===== src/rtl/vote_button_conditioner.sv =====
// vote_button_conditioner
//   Input stage for the voting machine core. Each raw button and the mode
//   switch pass through a 2-flop synchroniser. Each button is then debounced
//   by a per-button counter. A small FSM turns debounced rises into single
//   cycle vote pulses and rejects presses that involve more than one button.
//
//   Optional build macro: VOTE_TOTAL_EN adds total_votes, a saturating count
//   of vote pulses.
//
// Ports
//   clock        system clock, rising edge
//   reset        asynchronous, active-high, clears all state
//   mode         raw mode switch (0 = voting, 1 = result display)
//   button1..4   raw candidate buttons, active-high, bouncy
//   mode_sync    synchronised mode (2nd synchroniser flop, no debounce)
//   vote1..4     one-cycle accepted-vote pulse per candidate
//   multi_err    one-cycle pulse, press rejected (more than one button)
//   busy         high while the FSM is not in IDLE
//   total_votes  [7:0] saturating vote count (VOTE_TOTAL_EN only)
//
// FSM states
//   state  | meaning
//   IDLE   | all debounced levels 0, ready for a press
//   HELD   | one press accepted, waiting for every button to release
//   REJECT | invalid press seen, waiting for every button to release

module vote_button_conditioner #(
    parameter int DEBOUNCE_CYCLES = 8,
    parameter int CNT_W           = 8
) (
    input  logic       clock,
    input  logic       reset,
    input  logic       mode,
    input  logic       button1,
    input  logic       button2,
    input  logic       button3,
    input  logic       button4,
    output logic       mode_sync,
    output logic       vote1,
    output logic       vote2,
    output logic       vote3,
    output logic       vote4,
    output logic       multi_err,
`ifdef VOTE_TOTAL_EN
    output logic [7:0] total_votes,
`endif
    output logic       busy
);

    typedef enum logic [1:0] {
        IDLE   = 2'd0,
        HELD   = 2'd1,
        REJECT = 2'd2
    } state_t;

    // The debounced level flips on the edge where the counter would reach
    // DEBOUNCE_CYCLES, so compare against one less than that.
    localparam logic [CNT_W-1:0] CNT_LAST = CNT_W'(DEBOUNCE_CYCLES - 1);

    logic [3:0]       btn_raw;
    logic [3:0]       btn_meta;
    logic [3:0]       btn_sync;
    logic             mode_meta;
    logic [3:0]       deb;
    logic [3:0]       deb_next;
    logic [3:0]       rise;
    logic [CNT_W-1:0] cnt      [4];
    logic [CNT_W-1:0] cnt_next [4];

    state_t           state;
    state_t           state_next;
    logic [3:0]       vote_q;
    logic [3:0]       vote_next;
    logic             err_next;
    logic             rise_any;
    logic             rise_multi;

    assign btn_raw = {button4, button3, button2, button1};

    // Synchronisers
    always_ff @(posedge clock or posedge reset) begin
        if (reset) begin
            btn_meta  <= '0;
            btn_sync  <= '0;
            mode_meta <= 1'b0;
            mode_sync <= 1'b0;
        end else begin
            btn_meta  <= btn_raw;
            btn_sync  <= btn_meta;
            mode_meta <= mode;
            mode_sync <= mode_meta;
        end
    end

    // Debounce: count consecutive disagreeing cycles, clear on agreement.
    always_comb begin
        deb_next = deb;
        for (int i = 0; i < 4; i++) begin
            cnt_next[i] = '0;
            if (btn_sync[i] != deb[i]) begin
                if (cnt[i] == CNT_LAST) begin
                    deb_next[i] = btn_sync[i];
                end else begin
                    cnt_next[i] = cnt[i] + 1'b1;
                end
            end
        end
    end

    always_ff @(posedge clock or posedge reset) begin
        if (reset) begin
            deb <= '0;
            for (int i = 0; i < 4; i++) begin
                cnt[i] <= '0;
            end
        end else begin
            deb <= deb_next;
            for (int i = 0; i < 4; i++) begin
                cnt[i] <= cnt_next[i];
            end
        end
    end

    // Rises are decided combinationally so the vote pulse is registered on
    // the same edge as the debounced rise itself.
    assign rise       = deb_next & ~deb;
    assign rise_any   = (rise != 4'd0);
    assign rise_multi = ((rise & (rise - 4'd1)) != 4'd0);

    always_ff @(posedge clock or posedge reset) begin
        if (reset) begin
            state     <= IDLE;
            vote_q    <= '0;
            multi_err <= 1'b0;
        end else begin
            state     <= state_next;
            vote_q    <= vote_next;
            multi_err <= err_next;
        end
    end

    always_comb begin
        state_next = state;
        vote_next  = '0;
        err_next   = 1'b0;
        case (state)
            IDLE: begin
                if (rise_multi) begin
                    err_next   = 1'b1;
                    state_next = REJECT;
                end else if (rise_any) begin
                    // Mode is taken from the acceptance edge only.
                    if (!mode_sync) begin
                        vote_next = rise;
                    end
                    state_next = HELD;
                end
            end
            HELD: begin
                if (rise_any) begin
                    err_next   = 1'b1;
                    state_next = REJECT;
                end else if (deb_next == 4'd0) begin
                    state_next = IDLE;
                end
            end
            REJECT: begin
                if (rise_any) begin
                    err_next = 1'b1;
                end
                if (deb_next == 4'd0) begin
                    state_next = IDLE;
                end
            end
            default: state_next = IDLE;
        endcase
    end

    assign vote1 = vote_q[0];
    assign vote2 = vote_q[1];
    assign vote3 = vote_q[2];
    assign vote4 = vote_q[3];
    assign busy  = (state != IDLE);

`ifdef VOTE_TOTAL_EN
    always_ff @(posedge clock or posedge reset) begin
        if (reset) begin
            total_votes <= 8'd0;
        end else if ((vote_q != 4'd0) && (total_votes != 8'hFF)) begin
            total_votes <= total_votes + 8'd1;
        end
    end
`endif

endmodule


===== config.mk =====
export PLATFORM = ihp-sg13g2
export DESIGN_NAME = vote_button_conditioner
export DESIGN_NICKNAME = d
export VERILOG_FILES = /design/src/rtl/vote_button_conditioner.sv
export SDC_FILE = /design/constraint.sdc
export NUM_CORES = 1
export LEC_CHECK = 0
export ABC_AREA = 0
export ABC_CLOCK_PERIOD_IN_PS = 2900
export BUFFER_PORTS_ARGS = -buffer_cell sg13g2_buf_1
export CORE_MARGIN = 18
export CORE_UTILIZATION = 50
export CTS_CLUSTER_DIAMETER = 120
export CTS_CLUSTER_SIZE = 6
export DETAILED_ROUTE_END_ITERATION = 10
export GPL_TIMING_DRIVEN = 1
export MAX_ROUTING_LAYER = Metal4
export PLACE_DENSITY = 0.76
export SYNTH_ARGS = -nofsm -noshare
export SYNTH_HDL_FRONTEND = slang
export SYNTH_SLANG_ARGS = --single-unit

===== constraint.sdc =====
create_clock -name clock -period 2.9 [get_ports clock]
set_input_delay 0.145 -clock clock [delete_from_list [all_inputs] [get_ports clock]]
set_output_delay 0.145 -clock clock [all_outputs]
set_load 0.02 [all_outputs]

==> results of run 1 <==
==> critical path, cell delays in order, from the launching register on <==
cell and delay (ps):
dfrbpq_1 210, or4_1 250, nor3_1 140, mux2_1 210
nor4_1 190, nand2b_1 110, nand3_1 70
==> synthesized netlist by cell type, drive strengths merged <==
cell type,count
a21oi,5
nor2b,2
dfrbpq,53
nand3b,4
nand2,15
nor4,6
inv,6
nor3,5
nor2,35
xnor2,15
or2,1
a22oi,1
or3,1
mux2,4
nand4,4
and2,6
o21ai,1
and3,3
xor2,13
nand3,9
or4,4
nand2b,6
==> power by group through the flow <==
stage	Combinational, mW	Clock, mW	Sequential, mW
floorplan	0.136	0	1.16
CTS	0.175	0.271	1.16
global route	0.194	0.299	1.17
detailed placement	0.170	0	1.17
finish	0.173	0.261	1.16
global placement	0.165	0	1.17
==> metal layers <==
metal,vias to the layer above,wire (um)
Metal1,786,-
Metal2,605,2740
Metal3,15,2130
Metal4,0,65
Metal5,-,0
==> how the worst max path moves through the flow <==
| stage | start | cells after the start | to | slack [ps] |
|---|---|---|---|---|
| CTS | cnt[29]$_DFF_PP0_ | 6 | state[1]$_DFFE_PP0P_ | 1600 |
| global placement | cnt[21]$_DFF_PP0_ | 6 | vote_q[3]$_DFF_PP0_ | 1670 |
| detailed placement | cnt[28]$_DFF_PP0_ | 6 | state[1]$_DFFE_PP0P_ | 1610 |
| finish | cnt[29]$_DFF_PP0_ | 6 | state[1]$_DFFE_PP0P_ | 1620 |
| floorplan | reset | 1 | btn_meta[0]$_DFF_PP0_ | 1620 |
| global route | cnt[29]$_DFF_PP0_ | 6 | state[1]$_DFFE_PP0P_ | 1500 |
==> cell type report <==
| cell class | count | area (um^2) |
|---|---|---|
| multi-input cells | 140 | 1480 |
| clock inverters | 3 | 16.3 |
| fillers | 406 | 3350 |
| clock buffers | 9 | 131 |
| repair buffers | 26 | 234 |
| inverters | 6 | 32.7 |
| flip-flops and latches | 53 | 2600 |
==> flip-flops by register name, summed over array words and instances (netlist names) <==
register / count
cnt: 32
btn_meta: 4
btn_sync: 4
deb: 4
vote_q: 4
state: 2
mode_meta: 1
mode_sync: 1
multi_err: 1
==> stage by stage <==
| stage | cells | util, % | power [mW] | hold slack [ps] |
|---|---|---|---|---|
| 3_5_place_dp | 220 | 54.3 | 1.34 | 186 |
| 2_1_floorplan | 199 | - | 1.30 | 177 |
| 3_3_place_gp | 220 | 54.3 | 1.34 | 184 |
| 5_1_grt | 237 | 57.3 | 1.66 | 149 |
| 6_report | 237 | 57.3 | 1.59 | 146 |
| 4_1_cts | 237 | 57.3 | 1.61 | 138 |
==> timing repair <==
action / in CTS / in global routing
setup buffers: 0 / 0
setup endpoints to repair: 0 / 0
hold buffers: 5 / 0
hold endpoints to repair: 5 / 0
==> kinds of logic after synthesis <==
family	count (synthesis)
AOI/OAI and AO/OA	7
xor gates and xnor gates	28
buffers and inverters	6
DFF	53
muxes	4
and+or+nand+nor	101
==> impl_metrics.tcl, run 1 <==
set metrics [dict create \
    fin_nets 243 \
    synthTopCellsByArea "dfrbpq_1 63%, nor2_1 6.2%, xnor2_1 5.3%, xor2_1 4.6%, nand2_1 2.6%" \
    yosysTopAreaCell "dfrbpq_1" \
    p_per_area_nw_per_um2 355 \
    diodes 0 \
    power_frac_clock_pct 16.4 \
    ir_drop_mv 2.31 \
    mostFrequentLayoutCells "53 x dfrbpq_1, 35 x nor2_1, 21 x buf_1" \
    reg2regPathDepth 6 \
    syn_area_um2 4110 \
    gr-total-overflow 0 \
    area_growth_pct 9.27 \
    synthMuxAreaShare_pct 1.77 \
    crit_required_ps 3010 \
    intPower_mw 1.31 \
    yosysSeqAreaShare_pct 63.2 \
    worst_pin_slew_ps 334 \
    grt_max_degree 9 \
    worst_slack_ps 1620 \
    syn_nets 206 \
    grt_most_used_layer "Metal2" \
    synthCells 199 \
    tap_cells 0 \
    die_y_um 127 \
    start_util_pct 52.4 \
    worstSetupPathType "register to register" \
    cts_buffer_depth 2 \
    finalCriticalPeriod_ps 1280 \
    die_x_um 127 \
    r2r_setup_slack_ps 1620 \
    fin_skew_ps 4.48 \
    use_metal4_pct 0 \
    synth_compound_area_share_pct 1.59 \
    clk_root_buffer_cell "buf_4" \
    r2r_end "state[1]$_DFFE_PP0P_" \
    route.vias.total 1406 \
    cp.arrival_ps 1390 \
    ctsHtreeMaxLevel 3 \
    io_pins 14 \
    grtUsagemetal2_pct 12.6 \
    post_cts_resized 0 \
    synth-seq-cells 53 \
    slew_headroom_pct 86.7 \
    yosys.area_share.xor_xnor_pct 9.89 \
    fin_tns_setup_ps 0 \
    drv_fanout 0 \
    min_period_over_period_pct 44.1 \
    status "finished clean" \
    p_sw_share_pct 17.7 \
    ys_types 23 \
    power_switching_mw 0.281 \
    p_comb_share_pct 10.8 \
    grt_pass1_wl_mm 8.44 \
    maxCapViolCount 0 \
    antenna_found_initial 0 \
    netlist.area_leader.share_pct 63.2 \
    slew_violations 0 \
    worst_setup_path_end_kind "register" \
    grt_pass1_vias 1478 \
    rows 23 \
    fmax_mhz 781 \
    ant_nets 0 \
    dr.pass1.iters 4 \
    path_clk_slew_ps 50 \
    r2r_start "cnt[29]$_DFF_PP0_" \
    clk-insertion-delay-late_ps 230 \
    wl_per_cell_um 20.8 \
    cts_tree "built" \
    placeableCoreArea_um2 7850 \
    final_common_cell "dfrbpq_1" \
    clock_sinks 53 \
    io_buffers 13 \
    rsz0062_at_grt "no" \
    drtIter0Drc 57 \
    synth_comb_area_leader "simple AND/OR/NAND/NOR gates" \
    synthSimpleGateAreaFrac_pct 22.8 \
    power.leakage_nw 231 \
    numCtsBuffers 9 \
    cp-start-kind "register" \
    gr-usage-metal3_pct 7.25 \
    dieArea_um2 16000 \
    grtUsageTotal_pct 6.67 \
    place_area_um2 4260 \
    design_area_um2 4490 \
    syn_avg_cell_area_um2 20.7 \
    gp_congestion 0.613 \
    hpwl_mm 3.64 \
    share_seq_of_total_power_pct 72.8 \
    viasPerCell 5.93 \
    setup_viol 0 \
    finalHoldViolCount 0 \
    cp_max_fo 4 \
    yosys_warnings 1 \
    pre_cts_ws_ps 1610 \
    finalWirelength_mm 4.94 \
    drc 0 \
    drive_gt1_share_pct 5.49 \
    hold_class "input pin to async pin" \
]
Note: power is estimated with default switching activity, not from simulation.
==> run 2: changes to the inputs <==
- ABC_AREA: 0 -> 1
- ABC_CLOCK_PERIOD_IN_PS: 2900 -> 1300
- PLACE_DENSITY: 0.76 -> 0.75
- clock period: 2.9 -> 1.3 ns (I/O delays scaled with it)
==> run 2 against run 1 <==
Clock power grew 130%. Flip-flop and latch count is the same. Final area grew 2.7%. Core utilization shrank 1.8 points. Synthesized cell count grew 25%. Critical endpoint is now vote_q[1]$_DFF_PP0_.
==> impl_metrics.tcl, run 2 <==
set metrics [dict create \
    cp.arrival_ps 1180 \
    pre_cts_ws_ps 223 \
    total_power_mw 3.66 \
    cts_buffer_depth 2 \
    grt_pass1_vias 1679 \
    synthMuxAreaShare_pct 0 \
    dr_wl_metal4_um 62 \
    gp_congestion 0.583 \
    p_per_area_nw_per_um2 792 \
    power_frac_clock_pct 16.2 \
    die_y_um 128 \
    slew_headroom_pct 87.6 \
    metal2_length_mm 3.13 \
    worst_setup_path_end_kind "register" \
    cp-start-kind "register" \
    setup_viol 0 \
    ys_types 22 \
    synth-seq-cells 53 \
    metal3_length_mm 2.32 \
    netlist.area_leader.share_pct 61.4 \
    ant_nets 0 \
    antenna_found_initial 0 \
    share_seq_of_total_power_pct 71.3 \
    power.leakage_nw 253 \
    placeableCoreArea_um2 8320 \
    worst_slack_ps 201 \
    synth_common_cells "53 x dfrbpq_1, 46 x nor2_1, 36 x nor3_1, 31 x inv_1, 27 x nand2_1" \
    status "finished clean" \
    clk-insertion-delay-late_ps 230 \
    top_register "cnt" \
    fin_tns_setup_ps 0 \
    drive_gt1_share_pct 12.2 \
    grt_max_degree 9 \
    slew_violations 0 \
    synth_comb_area_leader "simple AND/OR/NAND/NOR gates" \
    finalCriticalPeriod_ps 1100 \
    io_pins 14 \
    yosys_most_used_dff "dfrbpq_1" \
    numCtsBuffers 9 \
    path_cells "nor2_2 -> nor2b_2 -> nand3_1 -> nand3_1 -> nand2_2 -> nand3_1 -> nor3_1" \
    min_period_over_period_pct 84.6 \
    worstSetupPathType "register to register" \
    grtUsageTotal_pct 7.05 \
    clk_root_buffer_cell "buf_4" \
    cts_tree "built" \
    cts_setup_buffers 0 \
    hold_class "input pin to async pin" \
    synthTopCellsByArea "dfrbpq_1 61%, nor2_1 7.9%, nor3_1 7.7%, nand2_1 4.6%, inv_1 4.0%" \
    viasPerCell 5.73 \
    final_common_cell "dfrbpq_1" \
    finalWirelength_mm 5.51 \
    start_util_pct 50.8 \
    yosys_warnings 1 \
    fin_skew_ps 4.82 \
    tap_cells 0 \
    die_x_um 128 \
    crit_path_frequent_cell "nand3_1" \
    post_cts_resized 0 \
    p_comb_share_pct 12.5 \
    synthCells 249 \
    path_clk_slew_ps 50 \
    diodes 0 \
    power_switching_mw 0.718 \
    route.vias.total 1651 \
    gr-total-overflow 0 \
    synth.most_common_cell "dfrbpq_1" \
    largest_register_ffs 32 \
    dieArea_um2 16400 \
    clock_sinks 53 \
    io_buffers 13 \
    yosys.area_share.xor_xnor_pct 1.37 \
    area_growth_pct 9.23 \
    ctsHtreeMaxLevel 3 \
    place_area_um2 4390 \
    rows 24 \
    syn_area_um2 4230 \
    syn_avg_cell_area_um2 17.0 \
    crit_required_ps 1380 \
    crit_slowest_cell "dfrbpq_1" \
    mostFrequentLayoutCells "53 x dfrbpq_1, 46 x nor2_1, 36 x nor3_1" \
    wl_per_cell_um 19.1 \
    design_area_um2 4620 \
    syn_nets 256 \
    maxCapViolCount 0 \
    drtIter0Drc 77 \
    drv_fanout 0 \
    synthSimpleGateAreaFrac_pct 31.0 \
    intPower_mw 2.94 \
    rsz0062_at_grt "no" \
    yosysTopAreaCell "dfrbpq_1" \
    p_sw_share_pct 19.6 \
    hpwl_mm 4.25 \
    yosysSeqAreaShare_pct 61.4 \
    fin_nets 294 \
    synth_compound_area_share_pct 1.63 \
    worst_pin_slew_ps 310 \
    grt_pass1_wl_mm 9.14 \
    critical_path.max_stage_delay_ps 220 \
    fmax_mhz 910 \
    dr.pass1.iters 4 \
    finalHoldViolCount 0 \
    drc 0 \
    cp_max_fo 5 \
    ir_drop_mv 7.70 \
]
==> run 2: cell count changes in the layout (fill, tap and decap cells not counted), sizes merged, moves of 6 or more <==
| cell | change |
|---|---|
| nand2 | +19 |
| xor2 | -11 |
| nor2 | +16 |
| xnor2 | -13 |
| inv | +28 |
| and2 | -6 |
| nor3 | +32 |
| nor2b | +6 |
==> run 2: area by class of cell <==
type                    count  area, um^2
fillers                   449        3700
flip-flops and latches     53        2600
multi-input cells         162        1440
repair buffers             27         243
inverters                  34         191
clock buffers               9         131
clock inverters             3        16.3
==> run 2: final timing paths <==
check	startpoint	endpoint	slack (ps)	cells after the start
worst max-delay path	cnt[30]$_DFF_PP0_	vote_q[1]$_DFF_PP0_	200	7
worst min-delay path	reset	cnt[11]$_DFF_PP0_	150	2
worst max register to register	cnt[30]$_DFF_PP0_	vote_q[1]$_DFF_PP0_	200	7
worst min register to register	btn_meta[0]$_DFF_PP0_	btn_sync[0]$_DFF_PP0_	190	0
max in group asynchronous	reset	multi_err$_DFF_PP0_	760	4
min in group clock	btn_meta[0]$_DFF_PP0_	btn_sync[0]$_DFF_PP0_	190	0
==> run 2: per-stage QoR <==
| stage | hold slack (ps) | instances | utilization (%) |
|---|---|---|---|
| after floorplan | 97.2 | 249 | - |
| after global placement | 148 | 271 | 52.7 |
| after detailed placement | 149 | 271 | 52.7 |
| after CTS | 146 | 288 | 55.5 |
| after global routing | 154 | 288 | 55.5 |
| final | 148 | 288 | 55.5 |
==> run 2: per-layer routing <==
metal | vias to the layer above | share of wire, % | global-route usage, %
Metal1 | 915 | - | -
Metal2 | 722 | 57 | 13.6
Metal3 | 14 | 42 | 7.47
Metal4 | 0 | 1.1 | 0
Metal5 | - | 0 | -
==> run 2: cells by family (layout without fill, tap and decap cells) <==
group	after synthesis	after routing
AND/OR/NAND/NOR	151	151
XOR/XNOR	4	4
flip-flops	53	53
AO/OA/AOI/OAI	7	7
buffers and inverters	34	73
==> run 2: power by group through the flow <==
stage                     combinational (mW)  sequential (mW)  clock (mW)
after floorplan                        0.344             2.62           0
after global placement                 0.436             2.63           0
after CTS                              0.464             2.61       0.617
final                                  0.456             2.61       0.593
after global routing                   0.521             2.62       0.675
after detailed placement               0.453             2.64           0
==> run 2: what timing repair did <==
| item | CTS | global route |
|---|---|---|
| setup endpoints to repair | 0 | 0 |
| hold endpoints to repair | 5 | 0 |
| hold buffers | 5 | 0 |
==> run 2: worst max-delay path, delay by kind of cell, from the launching register on <==
kind,cells,cell delay [ps]
and+or+nand+nor,7,720
DFF,1,220
==> run 3: changes to the inputs <==
- ABC_CLOCK_PERIOD_IN_PS: 1300 -> 1000
- PLACE_DENSITY: 0.75 -> 0.78
- clock period: 1.3 -> 1 ns (I/O delays scaled with it)
==> run 3 against run 2 <==
The run now ends with negative setup slack unresolved. Final area up 11%. Via count up 11%. Critical endpoint is now multi_err$_DFF_PP0_. Routed wire length up 16%. Total power up 33%.
==> impl_metrics.tcl, run 3 (synthesis gave the netlist of run 2 again) <==
set metrics [dict create \
    crit_required_ps 1110 \
    drive_gt1_share_pct 25.3 \
    hpwl_mm 4.36 \
    maxCapViolCount 0 \
    placeableCoreArea_um2 8320 \
    metal3_length_mm 2.42 \
    io_buffers 13 \
    dieArea_um2 16400 \
    cp_num_buf_inv 2 \
    cp-start-kind "register" \
    clk_root_buffer_cell "buf_4" \
    ant_nets 0 \
    grt_pass1_vias 1805 \
    top_layer "Metal4" \
    die_x_um 128 \
    reg2regPathDepth 9 \
    min_period_over_period_pct 110 \
    worst_pin_slew_ps 345 \
    start_util_pct 50.8 \
    p_sw_share_pct 19.8 \
    route.vias.total 1832 \
    gr-total-overflow 0 \
    cp_max_fo 4 \
    cts_buffer_depth 2 \
    fmax_mhz 907 \
    worstSetupPathType "register to register" \
    critical_path.max_stage_delay_ps 200 \
    power_frac_clock_pct 15.6 \
    worst_setup_path_end_kind "register" \
    rsz0062_at_grt "yes" \
    p_per_area_nw_per_um2 948 \
    top_register "cnt" \
    ctsHtreeMaxLevel 3 \
    clock_sinks 53 \
    path_cells "nand2_2 -> nor3_2 -> nand3_1 -> buf_4 -> nand3_1 -> buf_2 -> nand2b_2 -> nand2_1 -> nand3_1" \
    finalWirelength_mm 6.37 \
    mostFrequentLayoutCells "58 x buf_1, 42 x dfrbpq_1, 40 x nor2_1" \
    crit_slowest_cell "dfrbpq_2" \
    antenna_found_initial 0 \
    wl_per_cell_um 18.9 \
    diodes 0 \
    cts_tree "built" \
    cp.depth 9 \
    dr_wl_metal4_um 119 \
    intPower_mw 3.90 \
    largest_register_ffs 32 \
    status "finished with violations" \
    area_growth_pct 21.3 \
    fin_skew_ps 4.25 \
    grtUsageTotal_pct 7.91 \
    metal2_length_mm 3.83 \
    gp_congestion 0.588 \
    die_y_um 128 \
    power_switching_mw 0.965 \
    hold_ws_ps 67.5 \
    drtIter0Drc 84 \
    total_power_mw 4.86 \
    share_seq_of_total_power_pct 70.2 \
    p_comb_share_pct 14.2 \
    final_common_cell "buf_1" \
    slew_headroom_pct 86.3 \
    setup_viol 9 \
    cp_top_family "simple AND/OR/NAND/NOR gates" \
    path_clk_slew_ps 50 \
    finalCriticalPeriod_ps 1100 \
    clk-insertion-delay-late_ps 230 \
    power.leakage_nw 225 \
    dr.pass1.iters 4 \
    finalHoldViolCount 0 \
    tap_cells 0 \
    crit_path_frequent_cell "nand3_1" \
    fin_nets 342 \
    grt_pass1_wl_mm 10.2 \
    hold_class "input pin to async pin" \
    worst_slack_ps -103 \
    drv_fanout 0 \
    io_pins 14 \
    violations "negative setup slack" \
    cp.arrival_ps 1220 \
    viasPerCell 5.45 \
    ir_drop_mv 6.73 \
    slew_violations 0 \
    drc 0 \
    numCtsBuffers 9 \
    rows 24 \
    grt_max_degree 9 \
]
-- run 3: changes by cell type in the layout (fill, tap and decap cells not counted), moves of 7 or more --
cell      change
nor3_1        -7
dfrbpq_1     -11
dfrbpq_2     +11
nand2_1      -10
buf_1        +37
nor3_2        +7
nand2_2      +10
buf_2        +10
-- run 3: cell type report --
class | instances | area (um^2)
fillers | 431 | 3190
flip-flops and latches | 53 | 2620
multi-input cells | 162 | 1550
repair buffers | 75 | 617
inverters | 34 | 200
clock buffers | 9 | 131
clock inverters | 3 | 16.3
-- run 3: timing repair --
action / CTS / global route
pin swaps: 7 / 18
endpoints found under the setup margin: 8 / 17
resized for setup: 12 / 33
setup buffers: 9 / 18
hold buffers: 5 / 0
hold endpoints to repair: 5 / 0
-- run 3: worst reg2reg max path, delay by kind of cell, from the launching register on --
family        cells  stage delay (ps)
simple gates      7              580
flops             1              200
buf+inv           2              200
-- run 3: final timing paths --
| check | slack, ps | to | start |
|---|---|---|---|
| hold reg to reg | 200 | btn_sync[0]$_DFF_PP0_ | btn_meta[0]$_DFF_PP0_ |
| hold / removal | 70 | btn_meta[3]$_DFF_PP0_ | reset |
| min in group clock | 200 | btn_sync[0]$_DFF_PP0_ | btn_meta[0]$_DFF_PP0_ |
| setup reg to reg | -100 | multi_err$_DFF_PP0_ | cnt[17]$_DFF_PP0_ |
| setup / recovery | -100 | multi_err$_DFF_PP0_ | cnt[17]$_DFF_PP0_ |
| max in group asynchronous | 560 | cnt[28]$_DFF_PP0_ | reset |
-- run 3: metal layers --
metal / track usage (%) / vias to the layer above
Metal5: - / -
Metal3: 8.22 / 32
Metal2: 15.4 / 791
Metal4: 0 / 0
Metal1: - / 1009
-- run 3: power by group through the flow --
stage	Clock, mW	Sequential (mW)	Combinational [mW]
3_3_place_gp	0	3.41	0.592
6_report	0.758	3.41	0.692
4_1_cts	0.792	3.39	0.638
3_5_place_dp	0	3.42	0.617
5_1_grt	0.869	3.44	0.785
2_1_floorplan	0	3.40	0.448
-- run 3: metrics by stage --
step | util [%] | setup WS [ps] | cell area (um^2) | instances | setup TNS (ps)
after floorplan | - | 75.0 | 4230 | 249 | 0
after global placement | 54.8 | -32.6 | 4550 | 293 | -57.8
after detailed placement | 54.8 | -67.9 | 4550 | 293 | -294
after CTS | 58.8 | -41.7 | 4890 | 319 | -238
after global routing | 61.6 | -162 | 5130 | 336 | -1550
final | 61.6 | -103 | 5130 | 336 | -619
